$ cat src/rtl/hex_scan_ctrl.sv
// rtl/hex_scan_ctrl.sv - time-shares one external 7-segment encoder across NDIG hex digits
// Optional ENC_PIPE_EN: registers the encoder result before capture (two cycles per digit).
module hex_scan_ctrl #(
  parameter int NDIG = 4
) (
  input  logic              clk,
  input  logic              rst,
  input  logic              ld_valid,
  output logic              ld_ready,
  input  logic [4*NDIG-1:0] ld_data,
  input  logic [NDIG-1:0]   ld_neg,
  output logic [3:0]        enc_x,
  output logic              enc_neg,
  input  logic [6:0]        enc_seg,
  input  logic              enc_negsign,
  output logic [7*NDIG-1:0] hex_seg,
  output logic [NDIG-1:0]   hex_sign,
  output logic              done
);

  localparam int IW = (NDIG > 1) ? $clog2(NDIG) : 1;

  typedef enum logic [1:0] {S_IDLE, S_SCAN, S_WAIT} state_t;

  state_t            state, state_nxt;
  logic [IW-1:0]     idx, idx_nxt;
  logic [4*NDIG-1:0] ld_d;
  logic [NDIG-1:0]   ld_n;
  logic [7*NDIG-1:0] shadow_seg, shadow_seg_nxt;
  logic [NDIG-1:0]   shadow_sign, shadow_sign_nxt;
  logic              last;
  logic              cap_en;
  logic [6:0]        cap_seg;
  logic              cap_sign;

  assign last     = (idx == IW'(NDIG - 1));
  assign ld_ready = (state == S_IDLE);

`ifdef ENC_PIPE_EN
  logic [6:0] pipe_seg;
  logic       pipe_sign;

  always_ff @(posedge clk or posedge rst) begin
    if (rst) begin
      pipe_seg  <= '1;
      pipe_sign <= 1'b1;
    end else if (state == S_SCAN) begin
      pipe_seg  <= enc_seg;
      pipe_sign <= enc_negsign;
    end
  end

  assign cap_en   = (state == S_WAIT);
  assign cap_seg  = pipe_seg;
  assign cap_sign = pipe_sign;
`else
  assign cap_en   = (state == S_SCAN);
  assign cap_seg  = enc_seg;
  assign cap_sign = enc_negsign;
`endif

  always_comb begin
    state_nxt = state;
    idx_nxt   = idx;
    case (state)
      S_IDLE: begin
        if (ld_valid) begin
          state_nxt = S_SCAN;
          idx_nxt   = '0;
        end
      end
      S_SCAN: begin
`ifdef ENC_PIPE_EN
        state_nxt = S_WAIT;
`else
        if (last) begin
          state_nxt = S_IDLE;
        end else begin
          idx_nxt = idx + IW'(1);
        end
`endif
      end
`ifdef ENC_PIPE_EN
      S_WAIT: begin
        if (last) begin
          state_nxt = S_IDLE;
        end else begin
          state_nxt = S_SCAN;
          idx_nxt   = idx + IW'(1);
        end
      end
`endif
      default: state_nxt = S_IDLE;
    endcase
  end

  // The digit captured on the commit edge is merged in here so the commit sees the full frame.
  always_comb begin
    shadow_seg_nxt  = shadow_seg;
    shadow_sign_nxt = shadow_sign;
    if (cap_en) begin
      shadow_seg_nxt[7*int'(idx) +: 7] = cap_seg;
      shadow_sign_nxt[idx]             = cap_sign;
    end
  end

  always_comb begin
    enc_x   = 4'h0;
    enc_neg = 1'b0;
    if (state != S_IDLE) begin
      enc_x   = ld_d[4*int'(idx) +: 4];
      enc_neg = ld_n[idx];
    end
  end

  always_ff @(posedge clk or posedge rst) begin
    if (rst) begin
      state       <= S_IDLE;
      idx         <= '0;
      ld_d        <= '0;
      ld_n        <= '0;
      shadow_seg  <= '1;
      shadow_sign <= '1;
      hex_seg     <= '1;
      hex_sign    <= '1;
      done        <= 1'b0;
    end else begin
      state       <= state_nxt;
      idx         <= idx_nxt;
      shadow_seg  <= shadow_seg_nxt;
      shadow_sign <= shadow_sign_nxt;
      done        <= cap_en && last;
      if (ld_valid && ld_ready) begin
        ld_d <= ld_data;
        ld_n <= ld_neg;
      end
      if (cap_en && last) begin
        hex_seg  <= shadow_seg_nxt;
        hex_sign <= shadow_sign_nxt;
      end
    end
  end

endmodule

$ cat config.mk
export PLATFORM = asap7
export DESIGN_NAME = hex_scan_ctrl
export DESIGN_NICKNAME = d
export VERILOG_FILES = /design/src/rtl/hex_scan_ctrl.sv
export SDC_FILE = /design/constraint.sdc
export NUM_CORES = 1
export LEC_CHECK = 0
export BUFFER_PORTS_ARGS = -buffer_cell BUFx2_ASAP7_75t_R
export CORE_ASPECT_RATIO = 1.1
export CORE_MARGIN = 1.5
export CORE_UTILIZATION = 51
export CORNER = TC
export DETAILED_ROUTE_END_ITERATION = 8
export PLACE_DENSITY = 0.84
export SLEW_MARGIN = 20
export SYNTH_ARGS = -nofsm -noshare
export SYNTH_HDL_FRONTEND = slang
export SYNTH_SLANG_ARGS = --single-unit
$ cat constraint.sdc
# times in ps, capacitances in fF
create_clock -name clk -period 590 [get_ports clk]
set_clock_uncertainty 5 [all_clocks]
set_input_delay 177 -clock clk [delete_from_list [all_inputs] [get_ports clk]]
set_output_delay 177 -clock clk [all_outputs]
set_load 1 [all_outputs]
## Yosys cells after proc, flatten, opt, wreduce, memory -nomap -nowiden

Cells that the tools add are included.

| storage, ports and cells | value |
|---|---|
| input bits | 31 |
| flip-flop bits (word level) | 89 |
| word-level logic and storage cells | 46 |

| cells by class | value |
|---|---|
| multiplexer cells | 16 |
| add/subtract/negate cells | 2 |
| equal/unequal tests | 5 |
| multipliers | 1 |
| order comparisons | 2 |
| reductions and logical operators | 8 |
| shifts and indexed selects | 3 |

Operators with widths:

| operator | count |
|---|---|
| negator 5 -> 33 bit | 1 |
| variable shift 7 x 33 -> 28 bit (first input constant) | 1 |
| variable part select 7 x 33 -> 28 bit | 1 |
| bitwise mux 28 bit | 1 |
| two-way mux 28 bit | 1 |
| variable part select 16 x 5 -> 4 bit | 1 |
| two-way mux 2 bit | 4 |
| two-way mux 4 bit | 2 |
| case mux 2 bit (2 select lines) | 2 |
| inequality test 2 bit (second input constant) | 3 |
| multiplier 3 x 2 -> 5 bit (first input constant) | 1 |
| bitwise mux 4 bit | 1 |
| nonzero test 2 bit | 2 |
| logical AND 1 bit | 3 |
| less-than comparator 2 x 3 -> 1 bit (second input constant) | 1 |
| two-way mux 1 bit | 3 |
| AND reduction 3 bit | 1 |
| adder 2 x 1 -> 2 bit (second input constant) | 1 |
| binary-select mux 1 bit (select 2 bit) | 1 |
| demux 1 bit (select 2 bit) | 1 |
| == test 2 x 1 -> 1 bit (second input constant) | 1 |
| == test 2 bit (second input constant) | 1 |
| greater-or-equal comparator 2 x 1 -> 1 bit (second input constant) | 1 |
| zero test 2 bit | 1 |
| AND reduction 2 bit | 1 |

## Longest topological paths before layout

Gate-level depths: netlist of the first run.

| depth | value |
|---|---|
| word-level depth | 6 |
| depth in mapped cells | 6 |

## Worst setup path before layout of the first run

OpenSTA, ideal clock, no wires.

| timing path | value |
|---|---|
| kind | reg2out |
| start | register idx[1] |
| end | output enc_x[2] |
| arrival time | 196.9 ps |
| stages on the path, launching flop included | 6 |
| path buffers | 2 |
| data required time | 408.0 ps |
| slack | 211.1 ps |
| path through | DFFASRHQNx1 -> BUFx2 -> INVx1 -> BUFx2 -> OA211x2 -> OA21x2 |

| between the ends | value |
|---|---|
| word-level cells in the longest chain between the ends | 2 |

RTL lines:

| what | RTL line | text |
|---|---|---|
| start, declared | 26 | `logic [IW-1:0] idx, idx_nxt;` |
| start signal, assigned | 129 | `idx <= idx_nxt;` |
| variable part select 16 x 5 -> 4 bit | 111 | `enc_x = ld_d[4*int'(idx) +: 4];` |
| two-way mux 4 bit | 110 | `if (state != S_IDLE) begin` |
| end, declared | 12 | `output logic [3:0] enc_x,` |

No other way between the ends.

## Final worst setup path of the first run

| timing path | value |
|---|---|
| start | register idx[1] |
| end | output enc_x[0] |

Same word-level chain as after synthesis.

==> run summary, run 1 <==
clk buf depth: 2
largest area contributor in the netlist: DFFASRHQNx1
via count: 3,510
# Post-CTS Setup Buffers: 0
Power, Total: 771 uW
Hold Buf Count CTS: 0
global-route total usage across every layer: 6.76%
DRT antenna net count: 0
dpl cells: 571
Critical Path Max Stage Delay: 92 ps
Initial Utilization: 52.5%
MaxCap Viol Count: 0
CP Data Required Time: 408 ps
first-pass GRT wire length: 1.56 mm
path type of the worst min-delay path: reg2reg
reg2reg setup slack: 150 ps
Synth cell types: 21
CP max-delay cell: DFFASRHQNx1
Least-Margin Pin Slew: 212 ps
Min Hold Slack: 49.4 ps
critical path type: reg2out
routability cong.: 0.576
Num CTS Buffers: 9
root buffer cell: BUFx2
Setup crit start kind: flip-flop
fraction of layout cells with a size suffix above 1: 37.3%
# DRC: 0
Simple-Gate Fraction of Synth Area: 12.9%
Core Region: 103 um2
Syn Std Cell Area: 54.1 um2
drt first pass iters: 4
share of the synthesized area in the top cell type: 56.1%
XOR/XNOR Fraction of Synth Area: 0%
M3 GRT Util: 13.6%
CP Data Arrival Time: 322 ps
P per Cell Area: 11,900 nW/um2
initial drt markers: 94
Synth area leaders: DFFASRHQNx1 56%, OA21x2 11%, NAND2x1 7.6%
min cycle time layout: 504 ps
final hold vios: 0
FF+latch count, synth: 80
post-synthesis adder-cell area fraction: 0%
Ys Warns: 1
worst skew pair latency: 65 ps
Int Pwr: 503 uW
post-synthesis compound-gate area fraction: 20.9%
CP Capture Type: output pin
Final nets: 535
relative slew slack: 33.9%
WHS Endpoint: hex_seg[22]
GRT M2 Usage: 14.4%
PostCTS Resize Cnt: 0
worst r2r src: idx[0]
largest family of logic cells by synthesized area: compound AO/OA/AOI/OAI gates
unrepaired setup endpoints after global routing: false
die extent in x: 12.8 um
run status: complete, no violations
grt peak-use layer: M2
die area: 177 um2
NetSw: 269 uW
# port buffers: 69
placement row count: 39
period utilization: 85.4%
die height: 13.8 um
sequential area share after synthesis: 56.1%
crit-path max FO: 14
leakage: 40.8 nW
hold_sp: hex_seg[22]
DP Wirelength: 746 um
clk sinks: 80
TNS Setup: 0 ps
syn_area_per_cell: 0.149 um2
Area growth, synth to finish: 19.7%
combinational power share: 45.3%
CTS tree: done
Sw Share: 34.8%
Setup Viol. Count Final: 0
grt ovf: 0
Via density: 5.98
largest net degree at the start of global routing: 49
end of the worst register-to-register path: hex_sign[1]
Final Instance Count excl. Fillers: 587
WHS Path Cells: 1
Mapped Cells: 363
CTS H-tree lvls: 3
M4 usage: 3.43%
Max Freq: 1980 MHz
crit-path cells: INVx1, OA211x2, OA21x2, BUFx2
Max rail drop VDD: 3.56 mV
WL final: 961 um
I/O pin count: 70
Routed WL per cell: 1.64 um
Sequential Power Share: 41.2%
Clock power frac: 13.5%
Reg2Reg Depth: 4
max-slew violation count: 0
number of global-route vias before repair: 3,180
clk slew on worst S/H paths: 37 ps
antenna diode count: 0
metrics by stage:
stage	setup WS (ps)	utilization [%]	area, um2
after CTS	89.0	62.9	64.7
after global routing	70.7	62.9	64.7
after global placement	172	61.2	63.0
final	86.1	62.9	64.7
after floorplan	7.42	-	57.5
after detailed placement	162	61.2	63.0
worst max-delay path, delay by kind of cell, from the launching register on:
kind | cells | cell delay (ps)
flops | 1 | 92
compound gates | 2 | 87
buf+inv | 2 | 76
routing by layer:
metal | wire length, um | share of wire (%)
M6 | 0 | 0
M3 | 477 | 50
M4 | 115 | 12
M7 | 0 | 0
M5 | 29 | 3.0
M2 | 339 | 35
cells by family (layout without fill, tap and decap cells):
kind of cell    count (synthesis)  in the layout
compound gates                110            110
buf+inv                        94            161
flops                          80             80
simple gates                   78             78
other cells                     1             80
flip-flops by register name, summed over array words and instances, names as in the netlist:
signal	count
hex_seg	28
ld_n	4
shadow_seg	21
ld_d	16
shadow_sign	3
done	1
state	1
idx	2
hex_sign	4
layout make-up:
type	instances	area, um2
Multi-Input combinational cell	188	18.3
Timing Repair Buffer	72	5.35
Clock buffer	16	1.79
Fill cell	544	38.2
Tap cell	78	2.27
Sequential cell	80	30.3
Tie cell	80	3.50
Inverter	73	3.24
worst max path at each step:
stage	startpoint	end	cells after the start
final	idx[1]	enc_x[0]	4
after global routing	idx[1]	enc_x[0]	4
after CTS	idx[1]	enc_x[0]	4
after detailed placement	idx[0]	hex_seg[11]	4
after global placement	idx[0]	hex_seg[9]	4
after floorplan	rst	hex_seg[0]	1
synthesized netlist by cell type:
cell type	n
NOR2x1	3
AO22x1	1
AND3x1	1
TIEHIx1	1
OR4x1	9
OAI21x1	10
OA21x2	57
BUFx12f	2
DFFASRHQNx1	80
AO21x1	17
BUFx6f	4
AO21x2	15
NAND2x1	47
BUFx2	13
INVx2	1
INVx1	72
OR3x2	1
AND2x2	16
BUFx3	2
OA211x2	10
OR2x2	1
power groups by stage:
stage / sequential [mW] / clock (mW) / combinational (mW)
final: 0.318 / 0.104 / 0.350
after global routing: 0.323 / 0.109 / 0.370
after CTS: 0.319 / 0.104 / 0.351
after detailed placement: 0.325 / 0 / 0.350
after global placement: 0.323 / 0 / 0.344
after floorplan: 0.307 / 0 / 0.323
placed cells by master, fill, tap and decap left out, drive strengths merged:
cell type	count
AND2	16
AND3	1
AO21	32
AO22	1
BUF	88
DFFASRHQN	80
INV	73
NAND2	47
NOR2	3
OA21	57
OA211	10
OAI21	10
OR2	1
OR3	1
OR4	9
TIEHI	80
Note: power is estimated with default switching activity, not from simulation.
==> run 2, diff against run 1 <==
ABC_AREA = 1   (was not set)
CORE_UTILIZATION = 52   (was 51)
PLACE_DENSITY = 0.85   (was 0.84)
==> run 2 against run 1 <==
  * Sequential cell count stayed put
  * Worst hold slack better by 1.2 ps
  * Design area up 7.3%
  * Synthesized area grew 8.8%
  * Non-clock buffer count rose by 1
  * Via count up 4.5%
  * Critical endpoint unchanged
  * Largest power group unchanged
==> run summary, run 2 <==
Setup Viol. Count Final: 0
DRT antenna net count: 0
Setup crit start kind: flip-flop
share of the synthesized area in the top cell type: 51.5%
Largest register FFs: 28
fraction of layout cells with a size suffix above 1: 19.3%
WL final: 1.04 mm
Critical Path Max Stage Delay: 118 ps
FF+latch count, synth: 80
most common cell in the netlist: DFFASRHQNx1
CTS tree: done
Hold Buf Count CTS: 0
CTS H-tree lvls: 3
Via density: 5.92
drt first pass iters: 3
WHS Path Cells: 1
PostCTS Resize Cnt: 0
run status: complete, no violations
reg2reg setup slack: 219 ps
number of global-route vias before repair: 3,580
commonest non-fill, non-tap cells in the layout: 80 x DFFASRHQNx1, 80 x TIEHIx1, 69 x BUFx2
CP Data Arrival Time: 335 ps
largest area contributor in the netlist: DFFASRHQNx1
Syn Std Cell Area: 58.9 um2
Num CTS Buffers: 9
Critical Path Stages: 5
period utilization: 87.6%
Sequential Power Share: 41.3%
crit-path max FO: 13
first-pass GRT wire length: 1.75 mm
Core Region: 109 um2
leakage: 40.2 nW
Ys Warns: 1
dominant synthesized flop cell: DFFASRHQNx1
Top Registers: hex_seg x28, shadow_seg x21, ld_d x16
CP Data Required Time: 408 ps
delay-heaviest family, CP: flip-flops
Area growth, synth to finish: 18.0%
die extent in x: 13.1 um
combinational power share: 45.4%
Finished Cell Area: 69.4 um2
unrepaired setup endpoints after global routing: false
die height: 14.2 um
Int Pwr: 478 uW
Final nets: 566
Initial Utilization: 54.0%
Routed WL per cell: 1.68 um
final hold vios: 0
Least-Margin Pin Slew: 248 ps
# port buffers: 69
placement row count: 40
Mapped Cells: 395
ys async rst share: 100%
Synth area leaders: DFFASRHQNx1 52%, OAI21x1 11%, NOR2x1 7.1%
CP Capture Type: output pin
Synth cell types: 23
syn_area_per_cell: 0.149 um2
Max Freq: 1940 MHz
crit-path cells: INVx2, NOR2x1, OAI21x1, AOI21x1, BUFx2
TNS Setup: 0 ps
relative slew slack: 22.4%
Max rail drop VDD: 4.34 mV
DP Area: 67.5 um2
P per Cell Area: 12,000 nW/um2
grt ovf: 0
# Post-CTS Setup Buffers: 0
clk sinks: 80
NetSw: 352 uW
critical path type: reg2out
largest net degree at the start of global routing: 60
global-route total usage across every layer: 7.06%
antenna diode count: 0
worst skew pair latency: 63 ps
via count: 3,669
Commonest cells post-synth: 80 x DFFASRHQNx1, 59 x INVx1, 57 x OAI21x1, 48 x NOR2x1, 44 x NAND2x1
# DRC: 0
worst path bufs/invs: 2
clk buf depth: 2
DP Wirelength: 782 um
CP max-delay cell: DFFASRHQNx1
die area: 186 um2
I/O pin count: 70
root buffer cell: BUFx4
Top reg by flops: hex_seg
path type of the worst min-delay path: reg2reg
Reg2Reg Depth: 4
Sw Share: 42.4%
Layout fillers: 592
MaxCap Viol Count: 0
Clock power frac: 13.3%
clk slew on worst S/H paths: 25 ps
routability cong.: 0.548
initial drt markers: 45
min cycle time layout: 517 ps
max-slew violation count: 0
sequential area share after synthesis: 51.5%
-- run 2: changes by cell type after synthesis, moves of 4 or more --
cell,delta
OAI21x1,+47
OA211x2,-10
INVx1,-13
OA21x2,-56
AO21x2,-15
NAND3x1,+8
NOR2x1,+45
BUFx4f,+4
AOI21x1,+5
AO21x1,+21
AND2x2,-16
OR4x1,+8
BUFx2,-5
-- run 2: worst reg2reg max path, stage delays in order, from the launching register on --
cell,delay (ps)
DFFASRHQNx1,121
BUFx3,63
NOR2x2,72
AND2x4,67
OAI21x1,24
-- run 2: power by group through the flow --
stage,sequential (mW),clock (mW),combinational [mW]
floorplan,0.330,0,0.345
global placement,0.348,0,0.372
detailed placement,0.349,0,0.379
CTS,0.344,0.111,0.380
global route,0.349,0.116,0.399
finish,0.343,0.110,0.377
-- run 2: routing by layer --
layer | vias to the layer above | track usage [%] | wire length, um
M6 | 0 | 0 | 0
M7 | - | 0 | 0
M5 | 0 | 2.15 | 35
M1 | 1444 | - | -
M2 | 1958 | 14.4 | 363
M3 | 227 | 15.2 | 539
M4 | 40 | 2.65 | 100
-- run 2: area by class of cell --
class                      instances  area [um2]  share of cell area (%)
clock buffer                      13        1.68                    2.41
clock inverter                     3       0.248                   0.357
inverter                          65        3.06                    4.41
timing repair buffer              73        5.38                    7.75
tie                               80        3.50                    5.04
multi-input combinational        226        22.9                    33.0
sequential                        80        30.3                    43.7
tap                               80        2.33                    3.36
-- run 2: stage by stage --
| step | setup WS [ps] | util (%) | power (mW) | instances | hold WS (ps) |
|---|---|---|---|---|---|
| floorplan | 7.42 | - | 0.675 | 474 | 49.6 |
| global placement | 156 | 61.9 | 0.720 | 604 | 51.3 |
| detailed placement | 147 | 61.9 | 0.728 | 604 | 51.8 |
| CTS | 74.3 | 63.7 | 0.836 | 620 | 51.0 |
| global route | 62.3 | 63.7 | 0.865 | 620 | 52.2 |
| finish | 73.4 | 63.7 | 0.830 | 620 | 50.6 |
-- run 2: path summary, 6_finish.rpt --
path                             from          end
setup reg to reg               idx[0]  hex_seg[11]
max in group asynchronous         rst      ld_d[7]
min in group asynchronous         rst         done
hold / removal             hex_seg[9]   hex_seg[9]
hold reg to reg            hex_seg[9]   hex_seg[9]
setup / recovery               idx[0]     enc_x[0]
-- run 2: cells by family (layout without fill, tap and decap cells) --
| kind of cell | Yosys count | in the layout | share of synthesized area (%) |
|---|---|---|---|
| AND/OR/NAND/NOR | 124 | 124 | 20.5 |
| AO/OA/AOI/OAI | 102 | 102 | 18.4 |
| buffers and inverters | 88 | 154 | 9.46 |
| flip-flops | 80 | 80 | 51.5 |
| other | 1 | 80 | 0.0743 |
==> run 3, diff against run 2 <==
BUFFER_PORTS_ARGS = not set   (was -buffer_cell BUFx2_ASAP7_75t_R)
CORE_UTILIZATION = 57   (was 52)
DONT_BUFFER_PORTS = 1   (was not set)
REMOVE_ABC_BUFFERS = 1   (was not set)
==> run 3 against run 2 <==
  * Via count fell by 3.4%
  * Design area is 6.6% lower
  * Count of clock-buffer cells in the layout stayed put
  * Combinational power shrank 11%
  * Critical path depth decreased by 1
  * Final cell count fell by 11%
  * Die area decreased by 6.9%
  * Sequential power hardly changed
  * Total power down 6.8%
  * First-iteration DRC count rose to 2.8 times the previous value
  * Largest cell class unchanged
  * Highest routed layer unchanged
==> run summary, run 3 (synthesis results as in run 2) <==
critical path type: reg2out
Power, Total: 774 uW
Core Region: 102 um2
Initial Utilization: 57.8%
clk sinks: 80
clk slew on worst S/H paths: 40 ps
Routed WL per cell: 1.83 um
largest net degree at the start of global routing: 60
TNS Setup: 0 ps
Via density: 6.41
leakage: 35.8 nW
I/O pin count: 70
grt ovf: 0
CP Data Required Time: 408 ps
antenna diode count: 0
Setup crit start kind: flip-flop
Max Freq: 2050 MHz
Max rail drop VDD: 3.09 mV
initial drt markers: 126
WL final: 1.01 mm
root buffer cell: BUFx2
DRT antenna net count: 0
Num CTS Buffers: 9
placement row count: 39
fin worst setup slack: 103 ps
# Post-CTS Setup Buffers: 0
Top reg by flops: hex_seg
MaxCap Viol Count: 0
unrepaired setup endpoints after global routing: false
die extent in x: 12.7 um
delay-heaviest family, CP: flip-flops
final hold vios: 0
period utilization: 82.5%
critical path startpoint: idx[0]
CP Data Arrival Time: 305 ps
Hold Buf Count CTS: 0
first-pass GRT wire length: 1.65 mm
crit-path max FO: 15
die area: 173 um2
Setup Viol. Count Final: 0
routability cong.: 0.545
max-slew violation count: 0
PostCTS Resize Cnt: 0
die height: 13.7 um
global-route total usage across every layer: 7.28%
min cycle time layout: 487 ps
crit-path cells: INVx2, NOR2x1, OAI21x1, AOI21x1
CP Capture Type: output pin
Top Registers: hex_seg x28, shadow_seg x21, ld_d x16
# port buffers: 0
fraction of layout cells with a size suffix above 1: 8.21%
DP Wirelength: 748 um
CTS H-tree lvls: 3
worst r2r src: idx[1]
Final nets: 501
CTS tree: done
number of global-route vias before repair: 3,321
Least-Margin Pin Slew: 198 ps
run status: complete, no violations
worst skew pair latency: 66 ps
P per Cell Area: 11,900 nW/um2
# DRC: 0
relative slew slack: 38.2%
commonest non-fill, non-tap cells in the layout: 80 x DFFASRHQNx1, 80 x TIEHIx1, 58 x INVx1
clk buf depth: 2
path type of the worst min-delay path: reg2reg
hold_sp: shadow_seg[17]
via count: 3,544
Area growth, synth to finish: 10.2%
Critical Path Max Stage Delay: 118 ps
drt first pass iters: 3
worst path bufs/invs: 1
Largest register FFs: 28
CP max-delay cell: DFFASRHQNx1
dpl ws: 180 ps
## run 3: power breakdown
group | switching (mW) | internal [mW] | leakage (nW)
Clock | 0.0560 | 0.0392 | 1.84
Combinational | 0.213 | 0.121 | 20.4
Sequential | 0.0742 | 0.270 | 13.6
Total | 0.344 | 0.430 | 35.8
## run 3: routing by layer
metal | part of all wire [%] | GRT usage, % | wire, um | vias up
M6 | 0 | 0 | 0 | 0
M1 | - | - | - | 1314
M5 | 3.2 | 2.04 | 32 | 0
M4 | 12 | 3.19 | 121 | 37
M3 | 51 | 15.3 | 518 | 241
M2 | 33 | 15.1 | 338 | 1952
M7 | 0 | 0 | 0 | -
## run 3: final cells by class
type	count	area [um2]
clock buffers	13	1.31
clock inverters	3	0.262
fillers	542	36.9
inverters	65	3.06
multi-input cells	226	22.9
flip-flops and latches	80	30.3
well taps	78	2.27
tie cells	80	3.50
repair buffers	8	1.22
## run 3: metrics by stage
step | hold WS (ps) | cell area [um2] | instances | util [%]
final | 48.6 | 64.9 | 553 | 63.7
after global routing | 50.0 | 64.9 | 553 | 63.7
after CTS | 48.9 | 64.2 | 551 | 63.1
after detailed placement | 51.5 | 62.7 | 535 | 61.6
after global placement | 51.1 | 62.7 | 535 | 61.6
after floorplan | 49.6 | 59.8 | 451 | -
## run 3: worst paths after layout
check / endpoint / slack (ps) / cells past startpoint
setup reg to reg: hex_seg[26] / 208 / 4
hold reg to reg: shadow_seg[17] / 49 / 1
max in group asynchronous: hex_seg[5] / 349 / 4
min in group asynchronous: hex_sign[1] / 85 / 1
setup / recovery: enc_x[3] / 103 / 4
hold / removal: shadow_seg[17] / 49 / 1
